==> src/rtl/pc_sequencer.sv <==
// Next-PC controller for the 5-stage MIPS32 pipeline: picks the next fetch
// address, drives the PC hold and per-stage flushes, and owns EPC/cause, the
// RUN/HANDLER state and the post-eret interrupt guard.
//
// Ports:
//   clk, rst                     clock; asynchronous active-high reset
//   pc, pc4, id_pc               current fetch address, its +4, ID address
//   stall_load_use               hazard unit IF/ID hold request
//   id_jump, id_jump_target      jump decoded in ID and its target
//   id_eret, id_illegal          eret / undefined instruction in ID
//   ex_branch_taken/_target      branch resolved taken in EX and its target
//   irq                          synchronised level interrupt request
//   pc_next, keep                next PC and PC-hold (combinational)
//   flush_if, flush_id           bubble IF/ID, ID/EX (combinational)
//   epc, cause                   saved return address and cause (registered)
//   in_handler, irq_ack          handler state and take pulse (registered)
module pc_sequencer #(
  parameter logic [31:0] IRQ_VECTOR = 32'h80000004,
  parameter logic [31:0] EXC_VECTOR = 32'h80000008,
  parameter int unsigned GUARD      = 2
) (
  input  logic        clk,
  input  logic        rst,
  input  logic [31:0] pc,
  input  logic [31:0] pc4,
  input  logic [31:0] id_pc,
  input  logic        stall_load_use,
  input  logic        id_jump,
  input  logic [31:0] id_jump_target,
  input  logic        id_eret,
  input  logic        id_illegal,
  input  logic        ex_branch_taken,
  input  logic [31:0] ex_branch_target,
  input  logic        irq,
  output logic [31:0] pc_next,
  output logic        keep,
  output logic        flush_if,
  output logic        flush_id,
  output logic [31:0] epc,
  output logic [1:0]  cause,
  output logic        in_handler,
  output logic        irq_ack
);

  typedef enum logic {
    RUN     = 1'b0,
    HANDLER = 1'b1
  } state_t;

  localparam logic [1:0] CAUSE_NONE    = 2'b00;
  localparam logic [1:0] CAUSE_IRQ     = 2'b01;
  localparam logic [1:0] CAUSE_ILLEGAL = 2'b10;
  localparam logic [3:0] GUARD_LD      = 4'(GUARD);

  state_t      state, state_nxt;
  logic [31:0] epc_nxt;
  logic [1:0]  cause_nxt;
  logic        irq_ack_nxt;
  logic [3:0]  guard_cnt, guard_nxt;

  // An interrupt is only taken when nothing in ID would be lost or
  // duplicated by redirecting IF: a stalled, jumping or eret instruction in ID
  // keeps the irq pending (it is level) until a clean cycle comes along.
  // Branch and illegal are excluded separately by priority order below.
  logic irq_take;
  assign irq_take = irq && (state == RUN) && (guard_cnt == 4'd0) &&
                    !stall_load_use && !id_jump && !id_eret;

  assign in_handler = (state == HANDLER);

  // State register.
  always_ff @(posedge clk or posedge rst) begin
    if (rst) begin
      state     <= RUN;
      epc       <= 32'h0;
      cause     <= CAUSE_NONE;
      irq_ack   <= 1'b0;
      guard_cnt <= 4'd0;
    end else begin
      state     <= state_nxt;
      epc       <= epc_nxt;
      cause     <= cause_nxt;
      irq_ack   <= irq_ack_nxt;
      guard_cnt <= guard_nxt;
    end
  end

  // Next-state logic. A taken EX branch squashes whatever is in ID, so none
  // of the ID-stage events may touch architectural state in that cycle.
  always_comb begin
    state_nxt   = state;
    epc_nxt     = epc;
    cause_nxt   = cause;
    irq_ack_nxt = 1'b0;
    guard_nxt   = (guard_cnt != 4'd0) ? guard_cnt - 4'd1 : 4'd0;

    if (ex_branch_taken) begin
      // redirect only
    end else if (id_illegal) begin
      state_nxt = HANDLER;
      cause_nxt = CAUSE_ILLEGAL;
      // A fault inside the handler must not clobber the original return address.
      if (state == RUN) epc_nxt = id_pc;
    end else if (irq_take) begin
      state_nxt   = HANDLER;
      cause_nxt   = CAUSE_IRQ;
      epc_nxt     = pc;
      irq_ack_nxt = 1'b1;
    end else if (id_eret) begin
      // eret in RUN degenerates to a jump to epc but still arms the guard.
      state_nxt = RUN;
      cause_nxt = CAUSE_NONE;
      guard_nxt = GUARD_LD;
    end
  end

  // Output logic (combinational redirect / hold / flush).
  always_comb begin
    pc_next  = pc4;
    keep     = 1'b0;
    flush_if = 1'b0;
    flush_id = 1'b0;

    if (ex_branch_taken) begin
      pc_next  = ex_branch_target;
      flush_if = 1'b1;
      flush_id = 1'b1;
    end else if (id_illegal) begin
      pc_next  = EXC_VECTOR;
      flush_if = 1'b1;
      flush_id = 1'b1;
    end else if (irq_take) begin
      pc_next  = IRQ_VECTOR;
      flush_if = 1'b1;
    end else if (id_eret) begin
      pc_next  = epc;
      flush_if = 1'b1;
    end else if (id_jump) begin
      pc_next  = id_jump_target;
      flush_if = 1'b1;
    end else if (stall_load_use) begin
      pc_next  = pc;
      keep     = 1'b1;
      flush_id = 1'b1;
    end
  end

endmodule

==> config.mk <==
export PLATFORM = asap7
export DESIGN_NAME = pc_sequencer
export DESIGN_NICKNAME = d
export VERILOG_FILES = /design/src/rtl/pc_sequencer.sv
export SDC_FILE = /design/constraint.sdc
export NUM_CORES = 1
export LEC_CHECK = 0
export BUFFER_PORTS_ARGS = -buffer_cell BUFx2_ASAP7_75t_R
export CORE_UTILIZATION = 35
export CORNER = BC
export DETAILED_ROUTE_END_ITERATION = 10
export MAX_ROUTING_LAYER = M5
export PLACE_DENSITY = 0.61
export REMOVE_ABC_BUFFERS = 1
export SLEW_MARGIN = 0
export SYNTH_ARGS = -nofsm -noshare
export SYNTH_HDL_FRONTEND = slang
export SYNTH_SLANG_ARGS = --single-unit
==> constraint.sdc <==
# times in ps, capacitances in fF
create_clock -name clk -period 720 [get_ports clk]
set_input_delay 216 -clock clk [delete_from_list [all_inputs] [get_ports clk]]
set_output_delay 216 -clock clk [all_outputs]
set_load 2 [all_outputs]
==> flow_summary.yaml, run 1 <==
outcome:
  status: "finished, final reports clean"
worst_setup_path:
  r2r-end: "epc[5]$_DFFE_PP0P_"
  crit_path_end: "pc_next[27]"
  crit_path_end_kind: "output pin"
  cp-startpoint: "id_jump"
  required_ps: 504
  reg2regPathDepth: 5
  critPathArrivalTime_ps: 444
  critPathKind: "input pin to output pin"
  critPathLaunchType: "input pin"
  ff2ff_setup_slack_ps: 464
  rr_startpoint: "guard_cnt[0]$_DFF_PP0_"
  path_max_fanout: 42
placed_design:
  dp_hpwl_um: 1380
  place_congestion: 0.600
  place_ws_ps: 70.5
  portBuffers: 238
  placedCellCount: 807
timing:
  final.setup.tns_ps: 0
  worst_slack_ps: 60.3
  period_share_pct: 91.6
  grt_setup_unrepaired: "no"
  fin_skew_ps: 2.03
  hold_viol_final: 0
  final_max_slew_viol_count: 0
  min_period_ps: 660
  fmax_mhz: 1520
  slew_headroom_pct: 14.5
  max_slew.worst_pin.slew_ps: 273
  setup_viol: 0
power_and_ir_drop:
  leakagePower_nw: 36.9
  powerDensity_nw_per_um2: 4660
  finalPower_w: 0.000362
  ir_drop_uv: 1260
layout:
  area_delta_synth_final_pct: 34.0
  final_common_cell: "BUFx2"
  nets: 888
  stdcell_count: 815
  n_fill_cell: 893
  drive_above_1_share_pct: 47.7
  mostFrequentLayoutCells: "BUFx2, AO21x1, INVx1, AND2x2, AOI211x1"
  num_antenna_cells: 0
hold_path:
  hold_start: "cause[0]$_DFFE_PP0P_"
  min-delay-path-class: "register to register"
clock_network:
  cts_tree: "built"
  root_buffer: "BUFx4"
  postCtsSetupRepairBufs: 0
  cts_max_level: 2
  hold_buffers: 0
  clkTransAtPathRegs_ps: 17
  cts_buffers: 5
  insertion_delay_ps: 43
  clock_sinks: 40
  postCtsResizedCells: 0
  ctsLongestPathBuffers: 2
synthesis:
  synthCells: 476
  synth-xor-area-share_pct: 0.277
  syn-cell-area_um2: 57.9
  synth-compound-area-share_pct: 44.1
  synth-simple-area-share_pct: 17.9
  synth_cell_types: 29
  syn_area_per_cell_um2: 0.122
  ys_warn_count: 1
  synthAdderAreaFrac_pct: 0
  ys_ff_latch: 40
  synth_comb_area_leader: "compound AO/OA/AOI/OAI gates"
  ys_seq_area_share_pct: 26.2
global_route:
  grt_usage_pct: 13.3
  grt-ovfl-total: 0
  grt_pass1_wl_um: 2900
  grt_pass1_vias: 5721
  grt_max_degree: 54
route:
  via_count: 5686
  ant_nets: 0
  drc: 0
  avgRoutedWirePerCell_um: 2.31
  viasPerCell: 6.98
  routed_wl_um: 1890
  firstDrtPassIters: 4
  drtIter0Drc: 131
floorplan:
  die_h_um: 14.9
  row_count: 47
  start_util_pct: 35.7
  die_area_um2: 221
  core_area_um2: 162
  die_x_um: 14.9
  ios: 239
job:
  maxCapViolCount: 0
state kept, by name (all words and copies together), names as in the netlist:
signal and flops:
in_handler 1, guard_cnt 4, epc 32, irq_ack 1
cause 2
kinds of logic (layout without fill, tap and decap cells):
kind of cell | after synthesis | in the layout
AOI/OAI and AO/OA | 206 | 206
and+or+nand+nor | 115 | 115
xor gates and xnor gates | 1 | 1
buffers and inverters | 113 | 319
other | 1 | 40
DFF | 40 | 40
synthesized netlist by cell type:
library cell / count / area share (%)
AND2x2: 66 / 10
AND3x1: 4 / 0.60
AND4x1: 1 / 0.18
AND5x1: 1 / 0.20
AO211x2: 1 / 0.40
AO21x1: 103 / 16
AO21x2: 1 / 0.18
AO221x1: 19 / 4.8
AO222x2: 13 / 3.9
AO22x1: 12 / 2.7
AO32x1: 1 / 0.20
AOI211x1: 49 / 15
AOI221x1: 1 / 0.35
AOI22x1: 1 / 0.25
BUFx2: 36 / 4.5
BUFx3: 8 / 1.2
BUFx6f: 3 / 0.75
DFFASRHQNx1: 40 / 26
INVx1: 66 / 5.0
NAND2x1: 20 / 3.0
NOR2x1: 3 / 0.45
NOR2x2: 1 / 0.25
NOR3x2: 1 / 0.50
OA211x2: 3 / 0.60
OA21x2: 2 / 0.35
OR2x2: 1 / 0.15
OR3x1: 17 / 2.6
TIEHIx1: 1 / 0.075
XNOR2x2: 1 / 0.28
worst max-delay path, stage by stage:
cell and delay, ps:
BUFx2 16, NOR2x2 30, AND5x2 56, BUFx6f 32, AOI211x1 19, AO221x1 25, BUFx2 16
layout make-up:
class | instances | area (µm²) | area share [%]
tie | 40 | 1.75 | 2.25
tap | 94 | 2.74 | 3.53
sequential | 40 | 15.2 | 19.5
inverter | 66 | 2.89 | 3.72
multi-input combinational | 322 | 36.3 | 46.7
timing repair buffer | 245 | 18.0 | 23.2
clock buffer | 8 | 0.831 | 1.07
worst min-delay path by stage:
stage,slack [ps],end,depth (start not counted)
6_report,49,cause[0]$_DFFE_PP0P_,2
5_1_grt,52,epc[24]$_DFFE_PP0P_,2
3_5_place_dp,50,cause[0]$_DFFE_PP0P_,2
2_1_floorplan,48,epc[0]$_DFFE_PP0P_,2
3_3_place_gp,48,cause[0]$_DFFE_PP0P_,2
4_1_cts,50,epc[4]$_DFFE_PP0P_,2
routing by layer:
metal | part of all wire, % | vias to the layer above | track usage (%) | wire (µm)
M4 | 11 | 157 | 4.44 | 198
M6 | 0 | 0 | - | 0
M2 | 35 | 2952 | 20.4 | 664
M7 | 0 | - | - | 0
M5 | 9.2 | 0 | 6.07 | 174
M1 | - | 2140 | - | -
M3 | 45 | 437 | 19.4 | 847
power breakdown:
group          total (W)  internal, W  leakage [nW]  switching [W]
clock network  0.0000551    0.0000264         0.620      0.0000287
logic           0.000188    0.0000977          31.7      0.0000902
registers       0.000119     0.000101          4.53      0.0000174
total           0.000362     0.000226          36.9       0.000136
per-stage QoR:
step,hold slack [ps],instance area [µm²],util (%)
after floorplan,48.4,55.9,-
after global routing,51.5,77.7,47.8
final,49.2,77.7,47.8
after detailed placement,49.7,76.8,47.3
after global placement,47.7,76.8,47.3
after CTS,50.0,77.7,47.8
Power figures use the tool's default switching activity.
==> inputs of run 2 (changes only) <==
- CTS_CLUSTER_DIAMETER: unset -> 15
- RECOVER_POWER: unset -> 100
==> run 2 against run 1 <==
Sequential power hardly changed; clock-buffer cell count stayed put; sequential share of layout area is 0.055 points higher; design area is 0.28% lower; clock power hardly changed; worst setup slack worse by 26 ps; first-iteration DRC count is 3.8% lower; register-to-register slack worse by 37 ps; final cell count stayed put; global-route usage stayed put; die area stayed put; highest routed layer unchanged.
==> flow_summary.yaml, run 2 (synthesis gave the netlist of run 1 again) <==
outcome:
  status: "finished, final reports clean"
hold_path:
  hold_start: "cause[0]$_DFFE_PP0P_"
  min-delay-path-class: "register to register"
timing:
  fin_skew_ps: 2.04
  period_share_pct: 95.2
  final_max_slew_viol_count: 0
  max_slew.worst_pin.slew_ps: 272
  hold_viol_final: 0
  fmax_mhz: 1460
  slew_headroom_pct: 15.0
  setup_viol: 0
  min_period_ps: 685
  grt_setup_unrepaired: "no"
power_and_ir_drop:
  clock_power_share_pct: 15.2
  power.switching_w: 0.000136
  power_frac_seq_pct: 32.9
  powerDensity_nw_per_um2: 4670
  pwr-share-comb_pct: 51.9
  finalPower_w: 0.000361
  ir_drop_uv: 1250
  switching_share_pct: 37.6
  intPower_w: 0.000226
  leakagePower_nw: 36.8
floorplan:
  die_h_um: 14.9
  start_util_pct: 35.7
  ios: 239
  die_area_um2: 221
  core_area_um2: 162
  die_x_um: 14.9
  row_count: 47
global_route:
  grt_pass1_vias: 5721
  grt-ovfl-total: 0
  grt_max_degree: 54
  grt_usage_pct: 13.3
  grt_pass1_wl_um: 2900
worst_setup_path:
  critPathKind: "input pin to output pin"
  critPathArrivalTime_ps: 469
  required_ps: 504
  critPathLaunchType: "input pin"
  path_max_fanout: 42
  cp-startpoint: "id_jump"
  crit_path_end_kind: "output pin"
  rr_startpoint: "guard_cnt[0]$_DFF_PP0_"
placed_design:
  dp_hpwl_um: 1380
  placedCellCount: 807
  post_dp_cell_area_um2: 76.8
  place_congestion: 0.600
  portBuffers: 238
route:
  drtIter0Drc: 126
  drc: 0
  via_count: 5662
  firstDrtPassIters: 3
  routed_wl_um: 1880
  ant_nets: 0
  viasPerCell: 6.95
  avgRoutedWirePerCell_um: 2.31
clock_network:
  postCtsSetupRepairBufs: 0
  hold_buffers: 0
  root_buffer: "BUFx4"
  cts_buffers: 5
  cts_max_level: 2
  clkTransAtPathRegs_ps: 17
  ctsLongestPathBuffers: 2
  clock_sinks: 40
  cts_tree: "built"
  postCtsResizedCells: 0
  insertion_delay_ps: 43
layout:
  nets: 888
  final_common_cell: "BUFx2"
  n_fill_cell: 896
  area_delta_synth_final_pct: 33.6
  drive_above_1_share_pct: 47.4
  stdcell_count: 815
  largest_reg_flops: 32
  num_antenna_cells: 0
  mostFrequentLayoutCells: "BUFx2, AO21x1, INVx1, AND2x2, AOI211x1"
  final_cell_area_um2: 77.4
  regMostFlops: "epc"
  reg_top3: "epc: 32 flops, guard_cnt: 4 flops, cause: 2 flops"
job:
  maxCapViolCount: 0
## run 2: cell types whose count changed in the layout (fill, tap and decap cells not counted)
cell,delta
AND5x1,+1
AND5x2,-1
AO21x1,+1
AO21x2,-1
BUFx2,+2
BUFx3,-2
## run 2: metal layers
| metal | global-route usage [%] | up-vias | wire [µm] | part of all wire, % |
|---|---|---|---|---|
| M3 | 19.4 | 423 | 849 | 45 |
| M1 | - | 2140 | - | - |
| M2 | 20.4 | 2943 | 673 | 36 |
| M4 | 4.44 | 156 | 187 | 9.9 |
| M6 | - | 0 | 0 | 0 |
| M5 | 6.07 | 0 | 173 | 9.2 |
| M7 | - | - | 0 | 0 |
## run 2: per-stage QoR
| step | hold slack [ps] | worst slack (ps) | TNS, ps | util [%] |
|---|---|---|---|---|
| 3_3_place_gp | 47.7 | 72.6 | 0 | 47.3 |
| 4_1_cts | 50.0 | 70.3 | 0 | 47.8 |
| 6_report | 49.2 | 34.7 | 0 | 47.7 |
| 2_1_floorplan | 48.4 | -56.5 | -1664 | - |
| 5_1_grt | 51.5 | 27.8 | 0 | 47.7 |
| 3_5_place_dp | 49.7 | 70.5 | 0 | 47.3 |
## run 2: path summary, 6_finish.rpt
kind                            slack, ps  depth (start not counted)              endpoint
worst max-delay path                   35                          7           pc_next[27]
worst max register to register        427                          4    epc[9]$_DFFE_PP0P_
min in group asynchronous             235                          2   epc[24]$_DFFE_PP0P_
worst min-delay path                   49                          2  cause[0]$_DFFE_PP0P_
worst min register to register         49                          2  cause[0]$_DFFE_PP0P_
max in group asynchronous             440                          2    epc[1]$_DFFE_PP0P_
## run 2: power groups by stage
stage               registers [W]  clock network, W  logic [W]
detailed placement       0.000121                 0   0.000188
global route             0.000120         0.0000585   0.000197
finish                   0.000119         0.0000550   0.000188
floorplan                0.000119                 0   0.000121
CTS                      0.000119         0.0000561   0.000189
global placement         0.000120                 0   0.000187
## run 2: cell type report
class / instances / area [µm²] / share of cell area (%)
flip-flops and latches: 40 / 15.2 / 19.6
clock buffers: 8 / 0.831 / 1.07
well taps: 94 / 2.74 / 3.54
tie cells: 40 / 1.75 / 2.26
inverters: 66 / 2.89 / 3.73
multi-input cells: 322 / 36.1 / 46.6
repair buffers: 245 / 18.0 / 23.2
## run 2: worst max-delay path, stage by stage
cell and delay, ps:
BUFx2 16, NOR2x2 28, AND5x1 79, BUFx6f 36
AOI211x1 19, AO221x1 25, BUFx2 16
==> inputs of run 3 (changes only) <==
- CELL_PAD_IN_SITES_DETAIL_PLACEMENT: unset -> 1
- CELL_PAD_IN_SITES_GLOBAL_PLACEMENT: unset -> 1
- PLACE_DENSITY: 0.61 -> 0.79
==> run 3 against run 2 <==
Wire length grew 6.1%; core utilization rose by 0.22 points; clock-buffer cell count fell by 1; clock power is 6.5% higher; die area unchanged; fmax down 0.17%; critical path type unchanged; flip-flop and latch count stayed put; critical endpoint is now pc_next[22]; non-clock buffer count rose by 2; via count rose by 0.95%.
==> flow_summary.yaml, run 3 (synthesis gave the netlist of run 1 again) <==
clock_network:
  clock_sinks: 40
  clkTransAtPathRegs_ps: 18
  postCtsSetupRepairBufs: 0
  cts_buffers: 5
  root_buffer: "BUFx4"
  ctsLongestPathBuffers: 2
  cts_max_level: 2
  hold_buffers: 0
  insertion_delay_ps: 42
  postCtsResizedCells: 0
  cts_tree: "built"
layout:
  final_cell_area_um2: 77.8
  reg_top3: "epc: 32 flops, guard_cnt: 4 flops, cause: 2 flops"
  num_antenna_cells: 0
  largest_reg_flops: 32
  final_common_cell: "BUFx2"
  area_delta_synth_final_pct: 34.2
  regMostFlops: "epc"
  mostFrequentLayoutCells: "BUFx2, AO21x1, INVx1, AND2x2, AOI211x1"
  nets: 890
  drive_above_1_share_pct: 47.6
route:
  via_count: 5716
  drtIter0Drc: 141
  routed_wl_um: 2000
  viasPerCell: 7.00
  avgRoutedWirePerCell_um: 2.45
  ant_nets: 0
  firstDrtPassIters: 3
  drc: 0
power_and_ir_drop:
  ir_drop_uv: 1120
  leakagePower_nw: 37.0
  powerDensity_nw_per_um2: 4730
timing:
  max_slew.worst_pin.slew_ps: 265
  fmax_mhz: 1460
  grt_setup_unrepaired: "no"
  slew_headroom_pct: 17.1
  hold_slack_ps: 47.9
  fin_skew_ps: 2.07
  final_max_slew_viol_count: 0
  min_period_ps: 686
  hold_viol_final: 0
  period_share_pct: 95.3
  setup_viol: 0
hold_path:
  min-delay-path-class: "register to register"
global_route:
  grt_pass1_wl_um: 3060
  grt_max_degree: 55
  grt_usage_pct: 13.9
  grt-ovfl-total: 0
  grt_pass1_vias: 5968
placed_design:
  post_dp_cell_area_um2: 77.0
  portBuffers: 238
  dp_hpwl_um: 1490
  place_congestion: 0.587
worst_setup_path:
  critPathKind: "input pin to output pin"
  ff2ff_setup_slack_ps: 373
  required_ps: 504
  path_max_fanout: 33
  critPathLaunchType: "input pin"
  crit_path_end_kind: "output pin"
  critPathArrivalTime_ps: 470
floorplan:
  ios: 239
  core_area_um2: 162
  start_util_pct: 35.7
  row_count: 47
  die_x_um: 14.9
  die_h_um: 14.9
  die_area_um2: 221
job:
  maxCapViolCount: 0
outcome:
  status: "finished, final reports clean"
-- run 3: per-layer routing --
layer	wire length, µm	up-vias	GRT usage (%)
M1	-	2144	-
M2	711	3028	21.4
M3	951	392	21.9
M4	175	152	3.83
M5	160	0	5.04
M6	0	0	-
M7	0	-	-
-- run 3: power by group --
part | total (W) | leakage [nW] | switching [W] | internal [W]
Clock | 0.0000586 | 0.734 | 0.0000288 | 0.0000298
Sequential | 0.000119 | 4.53 | 0.0000179 | 0.000101
Combinational | 0.000190 | 31.7 | 0.0000922 | 0.0000980
-- run 3: stage by stage --
| step | cells | setup WS, ps | setup TNS [ps] | power, W | utilization, % |
|---|---|---|---|---|---|
| after detailed placement | 809 | 69.3 | 0 | 0.000312 | 47.4 |
| after global placement | 809 | 71.7 | 0 | 0.000308 | 47.4 |
| after floorplan | 468 | -56.5 | -1664 | 0.000239 | - |
| final | 817 | 33.5 | 0 | 0.000368 | 47.9 |
| after CTS | 817 | 66.5 | 0 | 0.000370 | 48.0 |
| after global routing | 817 | 29.0 | 0 | 0.000381 | 47.9 |
-- run 3: path summary, 6_finish.rpt --
| kind | startpoint | endpoint | cells after the start |
|---|---|---|---|
| setup / recovery | id_jump | pc_next[22] | 7 |
| hold / removal | cause[0]$_DFFE_PP0P_ | cause[0]$_DFFE_PP0P_ | 2 |
| setup reg to reg | guard_cnt[0]$_DFF_PP0_ | epc[28]$_DFFE_PP0P_ | 6 |
| hold reg to reg | cause[0]$_DFFE_PP0P_ | cause[0]$_DFFE_PP0P_ | 2 |
| max in group asynchronous | rst | epc[23]$_DFFE_PP0P_ | 2 |
| min in group asynchronous | rst | epc[18]$_DFFE_PP0P_ | 2 |
-- run 3: area by class of cell --
cell class              count  area [µm²]
tie cells                  40        1.75
fillers                  1226        84.6
multi-input cells         322        36.2
flip-flops and latches     40        15.2
well taps                  94        2.74
repair buffers            247        18.1
inverters                  66        2.89
clock inverters             1      0.0729
clock buffers               7       0.860
-- run 3: critical path, stage by stage --
cell    delay (ps)
BUFx2           15
NOR2x1          52
AND5x2          44
BUFx6f          25
NOR2x1          47
AO22x1          33
BUFx2           16
